--- src/rtl/pcileech_ft245_dev_pkg.sv ---
// Shared constants and types for the FT245 synchronous-FIFO device model.
package pcileech_ft245_dev_pkg;

  localparam int unsigned FT_DEPTH_LOG2_DEF = 6;
  localparam int unsigned FT_SIWU_BATCH     = 16;

  typedef logic [7:0] ft_byte_t;

endpackage

--- src/rtl/pcileech_ft245_dev_fifo.sv ---
// Synchronous show-ahead byte FIFO: head visible while count != 0, count and next-count exported.
module pcileech_ft245_dev_fifo
  import pcileech_ft245_dev_pkg::*;
#(
  parameter int unsigned DEPTH_LOG2 = FT_DEPTH_LOG2_DEF
) (
  input  logic                clk,
  input  logic                rst,
  input  logic                push_i,
  input  ft_byte_t            push_dat_i,
  input  logic                pop_i,
  output ft_byte_t            head_o,
  output logic [DEPTH_LOG2:0] count_o,
  output logic [DEPTH_LOG2:0] count_next_o
);

  localparam int unsigned DEPTH = 1 << DEPTH_LOG2;

  ft_byte_t              mem_q [DEPTH];
  logic [DEPTH_LOG2-1:0] wr_ptr_q, wr_ptr_d;
  logic [DEPTH_LOG2-1:0] rd_ptr_q, rd_ptr_d;
  logic [DEPTH_LOG2:0]   count_q, count_d;
  logic                  empty, full;
  logic                  do_push, do_pop;

  assign empty   = (count_q == '0);
  assign full    = count_q[DEPTH_LOG2];
  assign do_pop  = pop_i && !empty;
  // A push into a full FIFO is only taken when a real pop frees the slot on the same edge.
  assign do_push = push_i && (!full || do_pop);

  always_comb begin
    wr_ptr_d = wr_ptr_q;
    rd_ptr_d = rd_ptr_q;
    count_d  = count_q;
    if (do_push) wr_ptr_d = wr_ptr_q + DEPTH_LOG2'(1);
    if (do_pop)  rd_ptr_d = rd_ptr_q + DEPTH_LOG2'(1);
    if (do_push && !do_pop)      count_d = count_q + (DEPTH_LOG2+1)'(1);
    else if (!do_push && do_pop) count_d = count_q - (DEPTH_LOG2+1)'(1);
  end

  always_ff @(posedge clk or posedge rst) begin
    if (rst) begin
      wr_ptr_q <= '0;
      rd_ptr_q <= '0;
      count_q  <= '0;
    end else begin
      wr_ptr_q <= wr_ptr_d;
      rd_ptr_q <= rd_ptr_d;
      count_q  <= count_d;
    end
  end

  always_ff @(posedge clk) begin
    if (do_push) mem_q[wr_ptr_q] <= push_dat_i;
  end

  assign head_o       = mem_q[rd_ptr_q];
  assign count_o      = count_q;
  assign count_next_o = count_d;

endmodule

--- src/rtl/pcileech_ft245_dev.sv ---
// FT245 synchronous-FIFO device: host<->master byte FIFOs with registered bus flags,
// optional SIWU-gated batching toward the host, transfer counters and a sticky protocol error.
module pcileech_ft245_dev
  import pcileech_ft245_dev_pkg::*;
#(
  parameter int unsigned PARAM_DEPTH_LOG2 = FT_DEPTH_LOG2_DEF,
  parameter bit          PARAM_SIWU_EN    = 1'b1
) (
  input  logic        clk,
  input  logic        rst,
  input  logic [7:0]  ft245_data_in,
  output logic [7:0]  ft245_data_out,
  output logic        ft245_data_oe,
  output logic        ft245_rxf_n,
  output logic        ft245_txe_n,
  input  logic        ft245_rd_n,
  input  logic        ft245_wr_n,
  input  logic        ft245_oe_n,
  input  logic        ft245_siwu_n,
  input  logic [7:0]  host_rx_data,
  input  logic        host_rx_valid,
  output logic        host_rx_ready,
  output logic [7:0]  host_tx_data,
  output logic        host_tx_valid,
  input  logic        host_tx_ready,
  output logic [31:0] cnt_rd,
  output logic [31:0] cnt_wr,
  output logic        err_proto
);

  localparam int unsigned          DEPTH     = 1 << PARAM_DEPTH_LOG2;
  localparam logic [PARAM_DEPTH_LOG2:0] TXE_LVL   = (PARAM_DEPTH_LOG2+1)'(DEPTH - 1);
  localparam logic [PARAM_DEPTH_LOG2:0] BATCH_LVL = (PARAM_DEPTH_LOG2+1)'(FT_SIWU_BATCH);

  ft_byte_t                  rx_head, tx_head;
  logic [PARAM_DEPTH_LOG2:0] rx_count, rx_count_next;
  logic [PARAM_DEPTH_LOG2:0] tx_count, tx_count_next;
  logic                      rx_push, rx_pop, tx_push, tx_pop;
  logic                      tx_release;

  logic        rxf_n_q, rxf_n_d;
  logic        txe_n_q, txe_n_d;
  logic        data_oe_q, data_oe_d;
  logic        flush_q, flush_d;
  logic        err_q, err_d;
  logic [31:0] cnt_rd_q, cnt_rd_d;
  logic [31:0] cnt_wr_q, cnt_wr_d;

  assign host_rx_ready = !rx_count[PARAM_DEPTH_LOG2];
  assign rx_push       = host_rx_valid && host_rx_ready;
  assign rx_pop        = !ft245_rd_n && !ft245_oe_n && !rxf_n_q;
  assign tx_push       = !ft245_wr_n && !txe_n_q;
  assign tx_pop        = host_tx_valid && host_tx_ready;

  pcileech_ft245_dev_fifo #(.DEPTH_LOG2(PARAM_DEPTH_LOG2)) u_rx_fifo (
    .clk          (clk),
    .rst          (rst),
    .push_i       (rx_push),
    .push_dat_i   (host_rx_data),
    .pop_i        (rx_pop),
    .head_o       (rx_head),
    .count_o      (rx_count),
    .count_next_o (rx_count_next)
  );

  pcileech_ft245_dev_fifo #(.DEPTH_LOG2(PARAM_DEPTH_LOG2)) u_tx_fifo (
    .clk          (clk),
    .rst          (rst),
    .push_i       (tx_push),
    .push_dat_i   (ft245_data_in),
    .pop_i        (tx_pop),
    .head_o       (tx_head),
    .count_o      (tx_count),
    .count_next_o (tx_count_next)
  );

  // Without SIWU batching the host sees every byte as soon as it lands.
  generate
    if (PARAM_SIWU_EN) begin : g_siwu
      assign tx_release = (tx_count >= BATCH_LVL) || flush_q;
    end else begin : g_nosiwu
      assign tx_release = 1'b1;
    end
  endgenerate

  assign host_tx_valid = (tx_count != '0) && tx_release;
  assign host_tx_data  = tx_head;

  // Gate the unreset storage so the bus reads zero whenever nothing is buffered.
  assign ft245_data_out = (rx_count == '0) ? 8'h00 : rx_head;

  always_comb begin
    rxf_n_d   = (rx_count_next == '0);
    txe_n_d   = (tx_count_next == TXE_LVL) || tx_count_next[PARAM_DEPTH_LOG2];
    data_oe_d = !ft245_oe_n;
    cnt_rd_d  = cnt_rd_q + (rx_pop  ? 32'd1 : 32'd0);
    cnt_wr_d  = cnt_wr_q + (tx_push ? 32'd1 : 32'd0);

    flush_d = flush_q;
    if (PARAM_SIWU_EN && !ft245_siwu_n) flush_d = 1'b1;
    else if (tx_count_next == '0)       flush_d = 1'b0;

    err_d = err_q
          | (!ft245_rd_n &&  ft245_oe_n)
          | (!ft245_rd_n && !ft245_wr_n)
          | (!ft245_wr_n && !ft245_oe_n)
          | (!ft245_wr_n &&  txe_n_q);
  end

  always_ff @(posedge clk or posedge rst) begin
    if (rst) begin
      rxf_n_q   <= 1'b1;
      txe_n_q   <= 1'b1;
      data_oe_q <= 1'b0;
      flush_q   <= 1'b0;
      err_q     <= 1'b0;
      cnt_rd_q  <= '0;
      cnt_wr_q  <= '0;
    end else begin
      rxf_n_q   <= rxf_n_d;
      txe_n_q   <= txe_n_d;
      data_oe_q <= data_oe_d;
      flush_q   <= flush_d;
      err_q     <= err_d;
      cnt_rd_q  <= cnt_rd_d;
      cnt_wr_q  <= cnt_wr_d;
    end
  end

  assign ft245_rxf_n   = rxf_n_q;
  assign ft245_txe_n   = txe_n_q;
  assign ft245_data_oe = data_oe_q;
  assign err_proto     = err_q;
  assign cnt_rd        = cnt_rd_q;
  assign cnt_wr        = cnt_wr_q;

endmodule

--- config.mk ---
export PLATFORM = ihp-sg13g2
export DESIGN_NAME = pcileech_ft245_dev
export DESIGN_NICKNAME = d
export VERILOG_FILES = /design/src/rtl/pcileech_ft245_dev_pkg.sv /design/src/rtl/pcileech_ft245_dev_fifo.sv /design/src/rtl/pcileech_ft245_dev.sv
export SDC_FILE = /design/constraint.sdc
export NUM_CORES = 1
export LEC_CHECK = 0
export BUFFER_PORTS_ARGS = -buffer_cell sg13g2_buf_2
export CAP_MARGIN = 15
export CORE_MARGIN = 20
export CORE_UTILIZATION = 40
export DETAILED_ROUTE_END_ITERATION = 10
export SLEW_MARGIN = 5
export SYNTH_ARGS = -nofsm -noshare
export SYNTH_HDL_FRONTEND = slang
export SYNTH_SLANG_ARGS = --single-unit
--- constraint.sdc ---
create_clock -name clk -period 2.05 [get_ports clk]
set_input_delay 0 -clock clk [delete_from_list [all_inputs] [get_ports clk]]
set_output_delay 0 -clock clk [all_outputs]
set_load 0.02 [all_outputs]
--- ihp-sg13g2_excerpts/config.mk ---
# Excerpt of ihp-sg13g2/config.mk
# A value set with ?= is a default, which the design's own settings replace.
export DONT_USE_CELLS += \
sg13g2_lgcp_1 \
sg13g2_sighold \
sg13g2_slgcp_1 \
sg13g2_dfrbp_2
export CORE_MARGIN ?= 17.5
export PLACE_DENSITY ?= 0.65
export MIN_ROUTING_LAYER    ?= Metal2
export MAX_ROUTING_LAYER    ?= Metal5
--- ihp-sg13g2_excerpts/tech.lef ---
# Excerpt of ihp-sg13g2/lef/sg13g2_tech.lef
LAYER Metal1
  TYPE ROUTING ;
  DIRECTION HORIZONTAL ;
  PITCH 0.42 ;
  WIDTH 0.16 ;
END Metal1
LAYER Metal2
  TYPE ROUTING ;
  DIRECTION VERTICAL ;
  PITCH 0.48 ;
  WIDTH 0.20 ;
END Metal2
LAYER Metal3
  TYPE ROUTING ;
  DIRECTION HORIZONTAL ;
  PITCH 0.42 ;
  WIDTH 0.20 ;
END Metal3
LAYER Metal4
  TYPE ROUTING ;
  DIRECTION VERTICAL ;
  PITCH 0.48 ;
  WIDTH 0.20 ;
END Metal4
LAYER Metal5
  TYPE ROUTING ;
  DIRECTION HORIZONTAL ;
  PITCH 0.42 ;
  WIDTH 0.20 ;
END Metal5
# Excerpt of ihp-sg13g2/lef/sg13g2_stdcell.lef
SITE CoreSite
  CLASS CORE ;
  SIZE 0.48 BY 3.78 ;
END CoreSite
--- ihp-sg13g2_excerpts/setRC.tcl ---
# Excerpt of ihp-sg13g2/setRC.tcl
# kohm/um and pF/um, for estimates until the routed wires are extracted.
set_layer_rc -layer Metal2 -resistance 2.53519E-03 -capacitance 1.69121E-04
set_layer_rc -layer Metal3 -resistance 1.54329E-03 -capacitance 1.82832E-04
set_layer_rc -layer Metal4 -resistance 6.31424E-04 -capacitance 1.66454E-04
set_layer_rc -layer Metal5 -resistance 6.84051E-04 -capacitance 8.57431E-05
set_wire_rc -signal -resistance 2.07259E-03 -capacitance 1.73072E-04
set_wire_rc -clock -resistance 2.48603E-03 -capacitance 1.44812E-04
--- ihp-sg13g2_excerpts/cells.lib ---
/* An excerpt, not the whole library; the values are those that the flow read. Cells: for some kinds
   of gate, the type with the most instances after synthesis of run 1. It also covers part of the
   worst setup path after synthesis of run 1. Delay tables are given for some arcs of that path, cut
   to the rows and columns near its slews and loads. Of an arc's conditions, only those that set its
   delay on the path are kept. Further tables are examples, with their first few index points only.
   Everything else is left out. */
/* ihp-sg13g2/lib/sg13g2_stdcell_typ_1p20V_25C.lib */
library (sg13g2_stdcell_typ_1p20V_25C) {
  delay_model : table_lookup;
  capacitive_load_unit (1,pf);
  leakage_power_unit : "1pW";
  time_unit : "1ns";
  voltage_unit : "1V";
  nom_temperature : 25;
  nom_voltage : 1.2;
  operating_conditions (sg13g2_stdcell_typ_1p20V_25C) {
    process : 1;
    temperature : 25;
    voltage : 1.2;
  }
  lu_table_template (TIMING_DELAY_7x7ds1) {
    variable_1 : input_net_transition;
    variable_2 : total_output_net_capacitance;
  }
  power_lut_template (passive_POWER_7x1ds1) {
    variable_1 : input_transition_time;
  }
  cell (sg13g2_and3_2) {
    area : 12.7008;
    pin (X) {
      direction : "output";
      function : "(A*B*C)";
      timing () {
        related_pin : "A";
        timing_sense : positive_unate;
        timing_type : combinational;
        cell_rise (TIMING_DELAY_7x7ds1) {
          index_1 ("0.0186, 0.0966");
          index_2 ("0.001, 0.0468");
          values ( \
            "0.112059, 0.200639", \
            "0.146686, 0.235933" \
          );
        }
      }
    }
    pin (A) {
      direction : "input";
      capacitance : 0.00255446;
    }
    pin (B) {
      direction : "input";
      capacitance : 0.00252396;
    }
    pin (C) {
      direction : "input";
      capacitance : 0.00252784;
    }
  }
  cell (sg13g2_buf_1) {
    area : 7.2576;
    cell_leakage_power : 110.317;
    pin (X) {
      direction : "output";
      function : "A";
    }
    pin (A) {
      direction : "input";
      capacitance : 0.00226339;
    }
  }
  cell (sg13g2_buf_8) {
    area : 23.5872;
    pin (X) {
      direction : "output";
      function : "A";
      timing () {
        related_pin : "A";
        timing_sense : positive_unate;
        timing_type : combinational;
        cell_rise (TIMING_DELAY_7x7ds1) {
          index_1 ("0.0186, 0.0966, 0.174");
          index_2 ("0.001, 0.1872");
          values ( \
            "0.0558704, 0.128711", \
            "0.0936785, 0.167695", \
            "0.118276, 0.194256" \
          );
        }
      }
    }
    pin (A) {
      direction : "input";
      capacitance : 0.00856578;
    }
  }
  cell (sg13g2_dfrbpq_1) {
    area : 48.9888;
    cell_leakage_power : 510.516;
    pin (Q) {
      direction : "output";
      function : "IQ";
      timing () {
        related_pin : "CLK";
        timing_sense : non_unate;
        timing_type : rising_edge;
        cell_rise (TIMING_DELAY_7x7ds1) {
          index_1 ("0.0186, 0.0966");
          index_2 ("0.0234, 0.039");
          values ( \
            "0.221556, 0.264872", \
            "0.259702, 0.303134" \
          );
        }
      }
    }
    pin (CLK) {
      direction : "input";
      capacitance : 0.00276968;
      internal_power () {
        rise_power (passive_POWER_7x1ds1) {
          index_1 ("0.0186, 0.0966, 0.174");
          values ( \
            "0.0110468, 0.0106605, 0.0106869" \
          );
        }
      }
    }
    pin (D) {
      direction : "input";
      capacitance : 0.00141962;
    }
    pin (RESET_B) {
      direction : "input";
      capacitance : 0.00508666;
    }
    ff (IQ,IQN) {
      clear : "RESET_B'";
      clocked_on : "CLK";
      next_state : "D";
    }
  }
  cell (sg13g2_mux2_1) {
    area : 18.144;
    cell_leakage_power : 246.339;
    pin (X) {
      direction : "output";
      function : "(!S*A0)+(S*A1)";
    }
    pin (A0) {
      direction : "input";
      capacitance : 0.00278055;
    }
    pin (A1) {
      direction : "input";
      capacitance : 0.00288461;
    }
    pin (S) {
      direction : "input";
      capacitance : 0.00505031;
    }
  }
  cell (sg13g2_nand4_1) {
    area : 10.8864;
    pin (Y) {
      direction : "output";
      function : "!(A*B*C*D)";
      timing () {
        related_pin : "D";
        timing_sense : negative_unate;
        timing_type : combinational;
        cell_fall (TIMING_DELAY_7x7ds1) {
          index_1 ("0.0186, 0.0966");
          index_2 ("0.001, 0.0234, 0.039");
          values ( \
            "0.0829563, 0.26089, 0.383439", \
            "0.108794, 0.289985, 0.412895" \
          );
        }
      }
    }
    pin (A) {
      direction : "input";
      capacitance : 0.00287103;
    }
    pin (B) {
      direction : "input";
      capacitance : 0.00301034;
    }
    pin (C) {
      direction : "input";
      capacitance : 0.00302907;
    }
    pin (D) {
      direction : "input";
      capacitance : 0.00299934;
    }
  }
  cell (sg13g2_nor2_1) {
    area : 7.2576;
    cell_leakage_power : 82.9235;
    pin (Y) {
      direction : "output";
      function : "!(A+B)";
    }
    pin (A) {
      direction : "input";
      capacitance : 0.00304068;
    }
    pin (B) {
      direction : "input";
      capacitance : 0.00291906;
    }
  }
  cell (sg13g2_or2_1) {
    area : 9.072;
    pin (X) {
      direction : "output";
      function : "(A+B)";
      timing () {
        related_pin : "B";
        timing_sense : positive_unate;
        timing_type : combinational;
        cell_fall (TIMING_DELAY_7x7ds1) {
          index_1 ("0.0966, 0.174");
          index_2 ("0.001, 0.0234");
          values ( \
            "0.117977, 0.183621", \
            "0.140645, 0.207804" \
          );
        }
      }
    }
    pin (A) {
      direction : "input";
      capacitance : 0.00246875;
    }
    pin (B) {
      direction : "input";
      capacitance : 0.00229712;
    }
  }
  cell (sg13g2_xnor2_1) {
    area : 14.5152;
    pin (Y) {
      direction : "output";
      function : "!(A^B)";
      timing () {
        related_pin : "B";
        timing_sense : positive_unate;
        timing_type : combinational;
        when : "A";
        cell_fall (TIMING_DELAY_7x7ds1) {
          index_1 ("0.0186, 0.0966");
          index_2 ("0.001, 0.0234");
          values ( \
            "0.0719399, 0.16319", \
            "0.103958, 0.197621" \
          );
        }
      }
    }
    pin (A) {
      direction : "input";
      capacitance : 0.00562179;
    }
    pin (B) {
      direction : "input";
      capacitance : 0.00508831;
    }
  }
}
The excerpt's cells in the synthesized netlist of run 1
Cells by type: dfrbpq_1 (number 1131, total area 55406.3 sq um); mux2_1 (number 1035, total area 18779.0 sq um); buf_1 (number 289, total area 2097.4 sq um); nor2_1 (number 123, total area 892.7 sq um); xnor2_1 (number 74, total area 1074.1 sq um); nand4_1 (number 18, total area 196.0 sq um); or2_1 (number 8, total area 72.6 sq um); buf_8 (number 2, total area 47.2 sq um); and3_2 (number 1, total area 12.7 sq um); types not in the excerpt (25) (number 830, total area 16799.1 sq um); total (number 3511, total area 95377.1 sq um).

Worst setup path after synthesis of run 1, arc by arc
Ideal clock, no wire load.

Kind: flip-flop to flip-flop. Clock arrival at the launching flip-flop: 0.0000 ns.

Arcs: dfrbpq_1 (timing arc CLK to Q, edge in and out rise to rise, slew at the input 0.0000 ns, fanout 2, output load 0.0287 pF, arc delay 0.2272 ns); buf_8 (timing arc A to X, edge in and out rise to rise, slew at the input 0.1244 ns, fanout 4, output load 0.0140 pF, arc delay 0.1077 ns); and3_2 (timing arc A to X, edge in and out rise to rise, slew at the input 0.0258 ns, fanout 2, output load 0.0062 pF, arc delay 0.1253 ns); nand4_1 (timing arc D to Y, edge in and out rise to fall, slew at the input 0.0416 ns, fanout 1, output load 0.0036 pF, arc delay 0.1109 ns); buf_4 (timing arc A to X, edge in and out fall to fall, slew at the input 0.0924 ns, fanout 6, output load 0.0226 pF, arc delay 0.1130 ns); nor4_2 (timing arc B to Y, edge in and out fall to rise, slew at the input 0.0344 ns, fanout 5, output load 0.0164 pF, arc delay 0.2039 ns); and3_1 (timing arc B to X, edge in and out rise to rise, slew at the input 0.2025 ns, fanout 1, output load 0.0087 pF, arc delay 0.1858 ns); buf_8 (timing arc A to X, edge in and out rise to rise, slew at the input 0.0571 ns, fanout 6, output load 0.0208 pF, arc delay 0.0823 ns); nand4_1 (timing arc D to Y, edge in and out rise to fall, slew at the input 0.0257 ns, fanout 2, output load 0.0073 pF, arc delay 0.1355 ns); or2_1 (timing arc B to X, edge in and out fall to fall, slew at the input 0.1239 ns, fanout 1, output load 0.0051 pF, arc delay 0.1380 ns); xnor2_1 (timing arc B to Y, edge in and out fall to fall, slew at the input 0.0363 ns, fanout 1, output load 0.0014 pF, arc delay 0.0810 ns).

Arrival: 1.5108 ns. Data required time: 1.9248 ns. Setup slack: 0.4140 ns.

==> results of run 1 <==
-- sequential cells by signal (all words and copies together), names as in the netlist, 6 cells and up --
| name | count |
|---|---|
| u_rx_fifo.count_o | 7 |
| u_rx_fifo.wr_ptr_q | 6 |
| u_rx_fifo.rd_ptr_q | 6 |
| u_tx_fifo.rd_ptr_q | 6 |
| u_tx_fifo.count_o | 7 |
| cnt_rd | 32 |
| u_tx_fifo.mem_q | 512 |
| u_rx_fifo.mem_q | 512 |
| u_tx_fifo.wr_ptr_q | 6 |
| cnt_wr | 32 |
-- synthesized netlist by cell type (all sizes together), types with 18 or more instances --
library cell / n / area, um2
nand2b: 36 / 327
and2: 20 / 181
a21oi: 23 / 214
inv: 19 / 103
nor2: 124 / 904
nand4: 18 / 196
o21ai: 41 / 372
dfrbpq: 1131 / 55400
nor2b: 34 / 308
mux4: 315 / 12000
mux2: 1035 / 18800
nand2: 82 / 595
nand3: 44 / 399
xor2: 27 / 392
xnor2: 74 / 1070
buf: 427 / 3410
-- where the power goes --
| part | internal [W] | switching, W | total [W] |
|---|---|---|---|
| Sequential | 0.0393 | 0.00256 | 0.0418 |
| Combinational | 0.0130 | 0.00778 | 0.0207 |
| Clock | 0.0146 | 0.00704 | 0.0217 |
| Total | 0.0668 | 0.0174 | 0.0842 |
-- final timing paths --
kind,from,endpoint,slack [ns],cells past startpoint
min in group clk,ft245_oe_n,ft245_data_oe,0.16,3
min,rst,cnt_wr[27],0.07,3
min reg2reg,cnt_rd[5],cnt_rd[5],0.28,1
max in group asynchronous,rst,u_tx_fifo.rd_ptr_q[4],1.47,4
max,u_rx_fifo.rd_ptr_q[2],ft245_data_out[3],0.10,7
max reg2reg,u_tx_fifo.count_o[2],flush_q,0.19,8
-- layer usage --
layer	up-vias	wire length (um)
Metal1	15800	-
Metal2	13900	91500
Metal3	219	81700
Metal4	2	1340
Metal5	-	2
-- area by class of cell --
| cell class | count | area [um2] |
|---|---|---|
| Clock buffer | 206 | 9340 |
| Fill cell | 12400 | 121000 |
| Inverter | 19 | 103 |
| Multi-Input combinational cell | 1933 | 36500 |
| Sequential cell | 1131 | 55400 |
| Tie cell | 1024 | 7430 |
| Timing Repair Buffer | 642 | 6520 |
-- placed cells by master (no fill, tap or decap), types with 44 or more instances in the layout --
master / instances
sg13g2_buf_16: 214
sg13g2_tiehi: 1024
sg13g2_buf_1: 332
sg13g2_xnor2_1: 74
sg13g2_mux2_1: 1035
sg13g2_nand3_1: 44
sg13g2_mux4_1: 315
sg13g2_nand2_1: 80
sg13g2_dfrbpq_1: 1126
sg13g2_buf_8: 47
sg13g2_buf_2: 203
sg13g2_nor2_1: 121
-- what timing repair did --
action | in CTS | in global routing
setup buffers | 6 | 14
resized for setup | 113 | 44
pin swaps | 10 | 8
endpoints found under the setup margin | 16 | 38
hold buffers | 24 | 0
hold endpoints to repair | 274 | 0
-- metrics by stage --
stage | cell area [um2] | power (W) | hold WS (ns)
after detailed placement | 104000 | 0.0618 | 0.163
after global placement | 104000 | 0.0616 | 0.163
after CTS | 115000 | 0.0841 | 0.00752
final | 115000 | 0.0842 | 0.0732
after global routing | 115000 | 0.0870 | 0.0349
after floorplan | 103000 | 0.0565 | 0.0600
-- worst min-delay path, stage by stage --
cell	delay (ns)
sg13g2_buf_2	0.06
sg13g2_inv_1	0.14
sg13g2_buf_1	0.18
-- cells by family (layout without fill, tap and decap cells) --
| logic type | Yosys count | count (layout) | synth area share (%) |
|---|---|---|---|
| compound gates | 77 | 77 | 0.766 |
| xor+xnor | 101 | 101 | 1.54 |
| buf+inv | 446 | 867 | 3.68 |
| flops | 1131 | 1131 | 58.1 |
| mux | 1350 | 1350 | 32.3 |
| other cells | 1 | 1024 | 0.00761 |
| simple gates | 405 | 405 | 3.64 |
==> results by group, run 1 <==
Status
  – Outcome: finished, violations left
  – Violations in the final reports: max-fanout violations

STA
  – F_max: 0.513 GHz
  – Number of failing hold endpoints at the final stage: 0
  – Sum of negative setup slack: 0 ns
  – Worst rel slew slack: 78.9%
  – Max-fanout violation count: 1
  – Post-layout min period: 1.95 ns
  – Setup repair after global routing missed its margin: yes
  – Setup-failing EPs final: 0
  – Max Transition Viols Final: 0
  – Worst Tran Pin Value: 0.528 ns
  – Final WS setup: 0.101 ns
  – Worst-case clock skew: approximately 0.019 ns
  – Final Cycle Share: 95.1%

GRT
  – Fraction of Metal3 tracks used by global routing: 13.7%
  – Layer carrying the most global-route usage: Metal2
  – Via count of the first global-routing pass: ~33,000
  – Largest net degree at the start of global routing: 17
  – Number of antenna violations at the first check in global routing: 0
  – Global-route track usage on Metal4: less than 1%
  – Overall overflow remaining after global route: 0
  – Global-route wire length before repair: 259,000 um
  – Metal2 usage: between 10% and 20%
  – GR Util All Layers: 7.95%

Final layout
  – Antenna diode count: 0
  – Finished Layout Cells: 4,955
  – Area growth from synthesis to final layout: 20.9%
  – Layout Utilization: 48.9%
  – Net count of the finished layout: roughly 5,000
  – Share of post-route cells with drive strength above 1: 10.4%

Yosys
  – Flop and latch count out of synthesis: 1,131
  – Cell count after synthesis: 3,511
  – Post-synth top flop: sg13g2_dfrbpq_1
  – Synth unique cells: 34
  – Post-Syn Area: 95,400 um2
  – Count of synthesis-stage warnings from yosys: 1
  – Fraction of the yosys area taken by sequential cells: roughly three fifths
  – Mean instance size in the synthesized netlist: 27.2 um2

Floorplanning
  – Initial standard-cell utilization of the core: 40.4%
  – Die Span Y: 528 um
  – Die width: about 530 um
  – Number of tapcells: 0
  – Top-Level Pins: 110
  – Number of standard-cell rows in the floorplan: 128
  – Core Area: 236,000 um2
  – Area of the die: between 200,000 and 300,000 um2

Clocking
  – Htree depth: 5
  – Clk sink count: between 1,000 and 1,500
  – TritonCTS clock tree: done
  – Worst skew pair latency: 0.42 ns
  – Clock tree buffer depth: 4
  – Reg clk slew, reported paths: about 0.030 ns
  – Cts bufs inserted: 191
  – Root cell of the clock tree: sg13g2_buf_16

Pwr
  – Worst voltage drop across the vdd grid: 13.4 mV
  – Power density of the placed cells: about 730 nW/um2
  – Leakage power summed over all cells: around 8400 nW

Route
  – Final routed wire length divided by cell count: 35.2 um
  – Iter 0 DRT Violations: 1,058
  – Number of iterations in the first detailed-routing pass: 5
  – Remaining routing DRC violations: 0
  – Ratio of routed vias to standard cells: 6.03
  – Via count: between 20,000 and 30,000
  – Total Routed Length: 175,000 um
  – Antenna Violating Nets Remaining: 0

Critical path
  – Arrival @ worst endpoint: around 2.0 ns
  – Setup crit start kind: flip-flop
  – Cell family contributing the most delay on the critical path: buffers and inverters
  – CP max stage cell: sg13g2_dfrbpq_1
  – CP endpoint kind: output port
  – Required time of the critical path: 2.05 ns
  – Critical path buffer and inverter count: 3
  – Cell repeated most along the worst path: sg13g2_buf_2
  – Type of the setup path with the least slack: flip-flop to output port
  – Delay of the slowest cell on the worst path: 0.36 ns
  – Peak fanout along the critical path: 8
  – Critical path cell sequence: buf_2, buf_2, mux4_1, mux2_1, nand3_1, o21ai_1, buf_2

Placed design
  – Dpl hpwl: 128,000 um
  – Number of input and output port buffers inserted: about 110
  – Placer Congestion: ~0.48
  – Post-placement setup slack: 0.0729 ns
  – Number of placed instances, taps included: 4,706

Run
  – Max cap viols: 0

Min path
  – Tightest Hold Check Type: input pin to async pin
Power figures use the tool's default switching activity.
==> run 2: changes to the inputs <==
--- a/config.mk
+++ b/config.mk
@@ -13,4 +13,5 @@
 export SLEW_MARGIN = 5
 export SYNTH_ARGS = -nofsm -noshare
 export SYNTH_HDL_FRONTEND = slang
+export SYNTH_HIERARCHICAL = 1
 export SYNTH_SLANG_ARGS = --single-unit
==> constraint.sdc (replaced) <==
create_clock -name clk -period 2.35 [get_ports clk]
set_input_delay 0 -clock clk [delete_from_list [all_inputs] [get_ports clk]]
set_output_delay 0 -clock clk [all_outputs]
set_load 0.02 [all_outputs]
==> run 2 against run 1 <==
Net effect:
- non-clock buffer count decreased by 56
- critical endpoint is now ft245_data_out[1]
- routed wire length increased by 5.3%
- core utilization decreased by 2.1 points
- sequential share of layout area about the same
- highest routed layer unchanged
- total power decreased by 15%
- the run still ends with max-fanout violations unresolved
==> results by group, run 2 <==
Status
  – Outcome: finished, violations left
  – Violations in the final reports: max-fanout violations

STA
  – Worst-case clock skew: 0.0150 ns (-0.00354 ns)
  – Worst Tran Pin Value: 0.530 ns (+0.00175 ns)
  – Max-fanout violation count: 1 (unchanged)
  – F_max: 0.462 GHz
  – Post-layout min period: 2.17 ns
  – Setup repair after global routing missed its margin: yes
  – Setup-failing EPs final: 0 (unchanged)
  – Worst rel slew slack: 78.9% (about the same)
  – Number of failing hold endpoints at the final stage: 0 (unchanged)
  – Max Transition Viols Final: 0 (unchanged)
  – Sum of negative setup slack: 0 ns (unchanged)
  – Final Cycle Share: approximately 92%

Route
  – Via count: 31,200 (+4.3%)
  – Number of iterations in the first detailed-routing pass: 4 (-1)
  – Final routed wire length divided by cell count: 36.0 um (+2.1%)
  – Total Routed Length: 184,000 um (+5.3%)
  – Iter 0 DRT Violations: 1,280 (+21%)
  – Antenna Violating Nets Remaining: 0 (unchanged)
  – Ratio of routed vias to standard cells: 6.10 (+1.1%)
  – Remaining routing DRC violations: 0 (unchanged)

Min path
  – Tightest Hold Check Type: input pin to flip-flop

Pwr
  – Power density of the placed cells: 619 nW/um2 (-15%)
  – Total power of the final layout: 0.0713 W (-15%)
  – Worst voltage drop across the vdd grid: 17.8 mV (+33%)
  – Leakage power summed over all cells: 9030 nW (+7.5%)

Floorplanning
  – Core Area: 246,000 um2 (+4.5%)
  – Die width: 538 um (+1.9%)
  – Die Span Y: 538 um (+1.9%)
  – Number of standard-cell rows in the floorplan: 131 (+2.3%)
  – Initial standard-cell utilization of the core: 40.3% (-0.15 points)
  – Top-Level Pins: 110 (unchanged)
  – Area of the die: 290,000 um2 (+3.8%)
  – Number of tapcells: 0 (unchanged)

Clocking
  – Clk sink count: 1,131 (unchanged)
  – TritonCTS clock tree: done
  – Htree depth: 5 (unchanged)
  – Root cell of the clock tree: sg13g2_buf_16
  – Reg clk slew, reported paths: 0.02 ns (about the same)
  – Clock tree buffer depth: 4 (unchanged)
  – Cts bufs inserted: 191 (unchanged)
  – Worst skew pair latency: 0.43 ns (about the same)

Yosys
  – Cell count after synthesis: 3,706 (+5.6%)
  – Synth area leader: sg13g2_dfrbpq_1
  – Post-synth top flop: sg13g2_dfrbpq_1
  – Top cell type's share of synthesized area: 55.8% (-2.3 points)
  – Post-Syn Area: 99,300 um2 (+4.1%)
  – Fraction of the yosys area taken by sequential cells: 55.8% (-2.3 points)
  – Most used standard cells in the synthesized netlist: sg13g2_dfrbpq_1 (1,131), sg13g2_mux2_1 (1,067), sg13g2_mux4_1 (269)
  – Cell with the most instances after synthesis: sg13g2_dfrbpq_1
  – Flop and latch count out of synthesis: 1,131 (unchanged)
  – Mean instance size in the synthesized netlist: 26.8 um2 (-1.4%)
  – Count of synthesis-stage warnings from yosys: 5 (+4)
  – Leading cell types by total area after synthesis: sg13g2_dfrbpq_1 (56%), sg13g2_mux2_1 (20%), sg13g2_mux4_1 (10%)
  – Synth unique cells: 39 (+15%)

Critical path
  – Worst R2R End: u_tx_fifo/mem_q[13][2]
  – Register-to-Register Setup Slack: 0.37 ns (+0.18 ns)
  – Arrival @ worst endpoint: 2.17 ns (+0.22 ns)
  – Delay of the slowest cell on the worst path: 0.27 ns (-0.09 ns)
  – Setup crit start kind: flip-flop
  – Required time of the critical path: 2.35 ns (+0.30 ns)
  – Critical path destination: ft245_data_out[1]
  – Type of the setup path with the least slack: flip-flop to output port
  – Critical path cell sequence: buf_16, buf_2, buf_4, mux4_1, mux4_1, mux2_1, a21o_1, and2_1, buf_2
  – Peak fanout along the critical path: 8 (unchanged)
  – Launch point of the worst reg-to-reg path: u_tx_fifo/count_o[3]
  – CP endpoint kind: output port
  – CP max stage cell: sg13g2_mux4_1
  – Startpoint of the most critical setup path: u_rx_fifo/rd_ptr_q[0]
  – Cell depth of the worst flop-to-flop path: 10 (+2)

Final layout
  – Share of post-route cells with drive strength above 1: 10.9% (+0.45 points)
  – Area growth from synthesis to final layout: 16.1%
  – Net count of the finished layout: 5,121 (+3.1%)
  – Commonest cells after routing, fill and taps aside: sg13g2_dfrbpq_1 (1,125), sg13g2_mux2_1 (1,067), sg13g2_tiehi (1,024)
  – Leading cell type in the layout, fill and taps excluded: sg13g2_dfrbpq_1
  – Largest regs: u_rx_fifo/mem_q (512), u_tx_fifo/mem_q (512)
  – Antenna diode count: 0 (unchanged)

GRT
  – Number of antenna violations at the first check in global routing: 2 (+2)
  – Overall overflow remaining after global route: 0 (unchanged)
  – Largest net degree at the start of global routing: 17 (unchanged)
  – Global-route wire length before repair: 272,000 um (+5.0%)
  – Via count of the first global-routing pass: 34,500 (+3.8%)
  – GR Util All Layers: 8.10% (+0.14 points)

Placed design
  – Placer Congestion: 0.473 (-0.67%)
  – Number of input and output port buffers inserted: 109 (unchanged)
  – Dpl hpwl: 135,000 um (+5.3%)

Run
  – Max cap viols: 0 (unchanged)
[run 2: cell count changes after synthesis, sizes merged, moves of 23 or more]
cell,delta
and2,+23
inv,+23
mux2,+32
mux4,-46
nand2,+25
nor2,+39
nor3,+29
[run 2: kinds of logic (layout without fill, tap and decap cells)]
kind of cell           count (synthesis)  after routing  share of synthesized area, %
other                                  2           1024                        0.0146
XOR/XNOR                              98             98                          1.43
buffers and inverters                452            835                          6.30
flip-flops                          1131           1131                          55.8
multiplexers                        1336           1336                          29.8
AND/OR/NAND/NOR                      556            556                          5.24
AO/OA/AOI/OAI                        131            131                          1.36
[run 2: area by class of cell]
cell class	count	area, um2
fillers	13200	131000
clock inverters	2	16.3
inverters	42	245
repair buffers	586	5260
clock buffers	205	9300
tie cells	1024	7430
multi-input cells	2121	37600
flip-flops and latches	1131	55400
[run 2: worst max-delay path, delay by kind of cell, from the launching register on]
| kind | cells | cell delay [ns] |
|---|---|---|
| AOI/OAI and AO/OA | 1 | 0.17 |
| buffers and inverters | 4 | 0.55 |
| DFF | 1 | 0.25 |
| muxes | 3 | 0.67 |
| and+or+nand+nor | 1 | 0.10 |
[run 2: how the worst min path moves through the flow]
stage	start	endpoint	depth (start not counted)
after global placement	ft245_siwu_n	flush_q	2
after floorplan	ft245_oe_n	ft245_data_oe	1
after global routing	ft245_siwu_n	flush_q	3
final	ft245_siwu_n	flush_q	3
after detailed placement	ft245_siwu_n	flush_q	2
after CTS	ft245_siwu_n	flush_q	3
[run 2: report_power, final]
part | switching [W] | internal, W | total [W]
Combinational | 0.00684 | 0.00982 | 0.0167
Sequential | 0.00215 | 0.0337 | 0.0358
Clock | 0.00612 | 0.0127 | 0.0188
[run 2: stage by stage]
stage	std cells	setup WS, ns	hold slack (ns)	utilization [%]	area (um2)
floorplan	4728	0.606	0.0600	-	107000
global placement	4877	0.394	0.132	42.8	105000
detailed placement	4877	0.395	0.137	42.8	105000
CTS	5109	0.00416	0.00727	46.7	115000
global route	5111	-0.0207	0.0494	46.8	115000
finish	5111	0.184	0.132	46.8	115000
[run 2: routing by layer]
layer   up-vias  global-route usage [%]  wire, um
Metal5        -                       0        39
Metal2    14500                    17.9     90600
Metal1    16300                       -         -
Metal3      335                    14.7     91100
Metal4        6                  0.0327      2090
[run 2: timing repair]
| action | in CTS | in global routing |
|---|---|---|
| resized for setup | 9 | 15 |
| setup buffers | 0 | 2 |
| endpoints found under the setup margin | 14 | 11 |
| hold buffers | 25 | 0 |
| pin swaps | 0 | 6 |
| hold endpoints to repair | 275 | 0 |
==> run 3: changes to the inputs <==
--- a/config.mk
+++ b/config.mk
@@ -10,8 +10,8 @@
 export CORE_MARGIN = 20
 export CORE_UTILIZATION = 40
 export DETAILED_ROUTE_END_ITERATION = 10
+export RECOVER_POWER = 25
 export SLEW_MARGIN = 5
 export SYNTH_ARGS = -nofsm -noshare
 export SYNTH_HDL_FRONTEND = slang
-export SYNTH_HIERARCHICAL = 1
 export SYNTH_SLANG_ARGS = --single-unit
==> constraint.sdc (replaced) <==
create_clock -name clk -period 2.09 [get_ports clk]
set_input_delay 0 -clock clk [delete_from_list [all_inputs] [get_ports clk]]
set_output_delay 0 -clock clk [all_outputs]
set_load 0.02 [all_outputs]
==> run 3 against run 2 <==
Net effect:
- the flow still finishes with violations (max-fanout violations)
- register-to-register slack lost 0.29 ns
- via count shrank 5.3%
- cell area decreased by 0.45%
- core utilization increased by 1.9 points
- clock-buffer cell count rose by 1
- worst setup slack lost 0.10 ns
- total power grew 15%
- clock power rose by 13%
- combinational power up 19%
- final cell count down 3.4%
- die area fell by 3.6%
- critical endpoint is now u_tx_fifo.mem_q[42][4]
- largest power group unchanged
==> results by group, run 3 (synthesized netlist as in run 1, its figures left out) <==
GRT
  – Overall overflow remaining after global route: 0 (unchanged)
  – Largest net degree at the start of global routing: 17 (unchanged)
  – GR Util All Layers: 7.79% (-0.31 points)
  – Number of antenna violations at the first check in global routing: 0 (-2)
  – Via count of the first global-routing pass: 32,700 (-5.2%)
  – Global-route wire length before repair: 255,000 um (-6.5%)

Final layout
  – Antenna diode count: 0 (unchanged)
  – Area taken by multi-input logic gates: 36,500 um2 (-3.0%)
  – Leading cell type in the layout, fill and taps excluded: sg13g2_dfrbpq_1
  – Sequential cell area in the final layout: 55,400 um2 (about the same)
  – Layout Utilization: 48.6% (+1.9 points)
  – Net count of the finished layout: 4,947 (-3.4%)
  – Largest regs: u_rx_fifo.mem_q (512), u_tx_fifo.mem_q (512)
  – Area growth from synthesis to final layout: 20.3%
  – Fill cells: 12,400 (-6.1%)
  – Commonest cells after routing, fill and taps aside: sg13g2_dfrbpq_1 (1,128), sg13g2_mux2_1 (1,035), sg13g2_tiehi (1,024)
  – Share of post-route cells with drive strength above 1: 8.20% (-2.7 points)

Critical path
  – Setup crit start kind: flip-flop
  – Startpoint of the most critical setup path: ft245_txe_n
  – CP max stage cell: sg13g2_nand3_1
  – Required time of the critical path: 2.39 ns (+0.04 ns)
  – Peak fanout along the critical path: 8 (unchanged)
  – Launch point of the worst reg-to-reg path: ft245_txe_n
  – Critical path cell sequence: nand2b_1, nor2_1, buf_1, nand3_1, nor2_1, buf_1, mux2_1
  – CP endpoint kind: flip-flop
  – Arrival @ worst endpoint: 2.30 ns (+0.13 ns)
  – Delay of the slowest cell on the worst path: 0.40 ns (+0.13 ns)
  – Type of the setup path with the least slack: flip-flop to flip-flop

Pwr
  – Leakage power summed over all cells: 8430 nW (-6.7%)
  – Total power of the final layout: 0.0821 W (+15%)
  – Power density of the placed cells: 715 nW/um2 (+16%)
  – Worst voltage drop across the vdd grid: 26.0 mV (+46%)

Route
  – Remaining routing DRC violations: 0 (unchanged)
  – Ratio of routed vias to standard cells: 5.98 (-2.0%)
  – Number of iterations in the first detailed-routing pass: 5 (+1)
  – Iter 0 DRT Violations: 1,141 (-11%)
  – Final routed wire length divided by cell count: 34.6 um (-3.9%)
  – Via count: 29,500 (-5.3%)
  – Total Routed Length: 171,000 um (-7.1%)
  – Antenna Violating Nets Remaining: 0 (unchanged)

Clocking
  – Clk sink count: 1,131 (unchanged)
  – TritonCTS clock tree: done
  – Cts bufs inserted: 191 (unchanged)
  – Root cell of the clock tree: sg13g2_buf_16
  – Clock tree buffer depth: 4 (unchanged)
  – Worst skew pair latency: 0.42 ns (about the same)
  – Htree depth: 5 (unchanged)
  – Reg clk slew, reported paths: 0.02 ns (about the same)

Floorplanning
  – Die Span Y: 528 um (-1.8%)
  – Initial standard-cell utilization of the core: 40.4% (+0.15 points)
  – Core Area: 236,000 um2 (-4.3%)
  – Top-Level Pins: 110 (unchanged)
  – Area of the die: 279,000 um2 (-3.6%)
  – Number of tapcells: 0 (unchanged)
  – Die width: 528 um (-1.8%)
  – Number of standard-cell rows in the floorplan: 128 (-2.3%)

STA
  – Worst rel slew slack: 80.2% (+1.3 points)
  – Worst-case clock skew: 0.0206 ns (+0.00556 ns)
  – Max Transition Viols Final: 0 (unchanged)
  – Number of failing hold endpoints at the final stage: 0 (unchanged)
  – Final Cycle Share: 96.1%
  – Setup-failing EPs final: 0 (unchanged)
  – Post-layout min period: 2.01 ns
  – Worst Tran Pin Value: 0.496 ns (-0.0338 ns)
  – Max-fanout violation count: 1 (unchanged)
  – F_max: 0.498 GHz
  – Setup repair after global routing missed its margin: yes

Placed design
  – Number of input and output port buffers inserted: 109 (unchanged)
  – Placer Congestion: 0.475 (+0.49%)
  – Dpl hpwl: 126,000 um (-6.3%)

Run
  – Max cap viols: 0 (unchanged)

Status
  – Outcome: finished, violations left
  – Violations in the final reports: max-fanout violations

Min path
  – Tightest Hold Check Type: input pin to async pin
run 3: changes by cell type in the layout (fill, tap and decap cells not counted), sizes merged, moves of 14 or more:
| cell | delta |
|---|---|
| and2 | -23 |
| buf | +39 |
| inv | -24 |
| mux2 | -32 |
| mux4 | +46 |
| nand2 | -25 |
| nand2b | -17 |
| nand4 | -22 |
| nor2 | -39 |
| nor2b | +14 |
| nor3 | -29 |
| nor4 | -15 |
| o21ai | -19 |
run 3: metal layers:
metal	routed length, um	share of wire [%]	vias to the layer above	global-route usage (%)
Metal2	89700	53	13600	18.0
Metal5	0	0	-	0
Metal4	991	0.58	0	0.00737
Metal3	80100	47	159	13.5
Metal1	-	-	15700	-
run 3: worst max-delay path, delay by kind of cell (launching register included):
kind / cells / cell delay, ns
mux: 1 / 0.22
simple gates: 4 / 0.92
flops: 1 / 0.21
buf+inv: 2 / 0.52
run 3: path summary, 6_finish.rpt:
path / to / slack [ns] / cells after the start
min in group clk: u_rx_fifo.mem_q[0][6] / 0.19 / 3
hold reg to reg: cnt_rd[31] / 0.28 / 1
hold / removal: cnt_rd[8] / 0.1 / 3
setup / recovery: u_tx_fifo.mem_q[42][4] / 0.08 / 7
max in group asynchronous: cnt_wr[23] / 1.43 / 5
setup reg to reg: u_tx_fifo.mem_q[42][4] / 0.08 / 7
run 3: stage by stage:
stage	area [um2]	setup slack (ns)	TNS (ns)	instances	hold slack (ns)
3_5_place_dp	104000	0.0506	0	4688	0.171
3_3_place_gp	104000	0.0871	0	4688	0.164
2_1_floorplan	103000	0.0436	0	4534	0.0600
6_report	115000	0.0816	0	4937	0.0984
5_1_grt	115000	-0.0972	-2.48	4937	0.0968
4_1_cts	115000	-0.0229	-0.0740	4923	0.0277
run 3: layout make-up:
type / instances / share of cell area [%]
clock inverters: 1 / 0.00632
tie cells: 1024 / 6.48
multi-input cells: 1933 / 31.8
clock buffers: 206 / 8.12
flip-flops and latches: 1131 / 48.3
inverters: 19 / 0.0901
repair buffers: 623 / 5.22
run 3: repair_timing:
| action | in CTS | in global routing |
|---|---|---|
| hold endpoints to repair | 295 | 0 |
| setup buffers | 4 | 14 |
| pin swaps | 9 | 11 |
| gates resized for setup | 79 | 49 |
| hold buffers | 24 | 0 |
| endpoints found under the setup margin | 18 | 44 |
run 3: power breakdown:
| group | internal (W) | switching (W) |
|---|---|---|
| Clock | 0.0143 | 0.00687 |
| Sequential | 0.0385 | 0.00251 |
| Combinational | 0.0125 | 0.00740 |
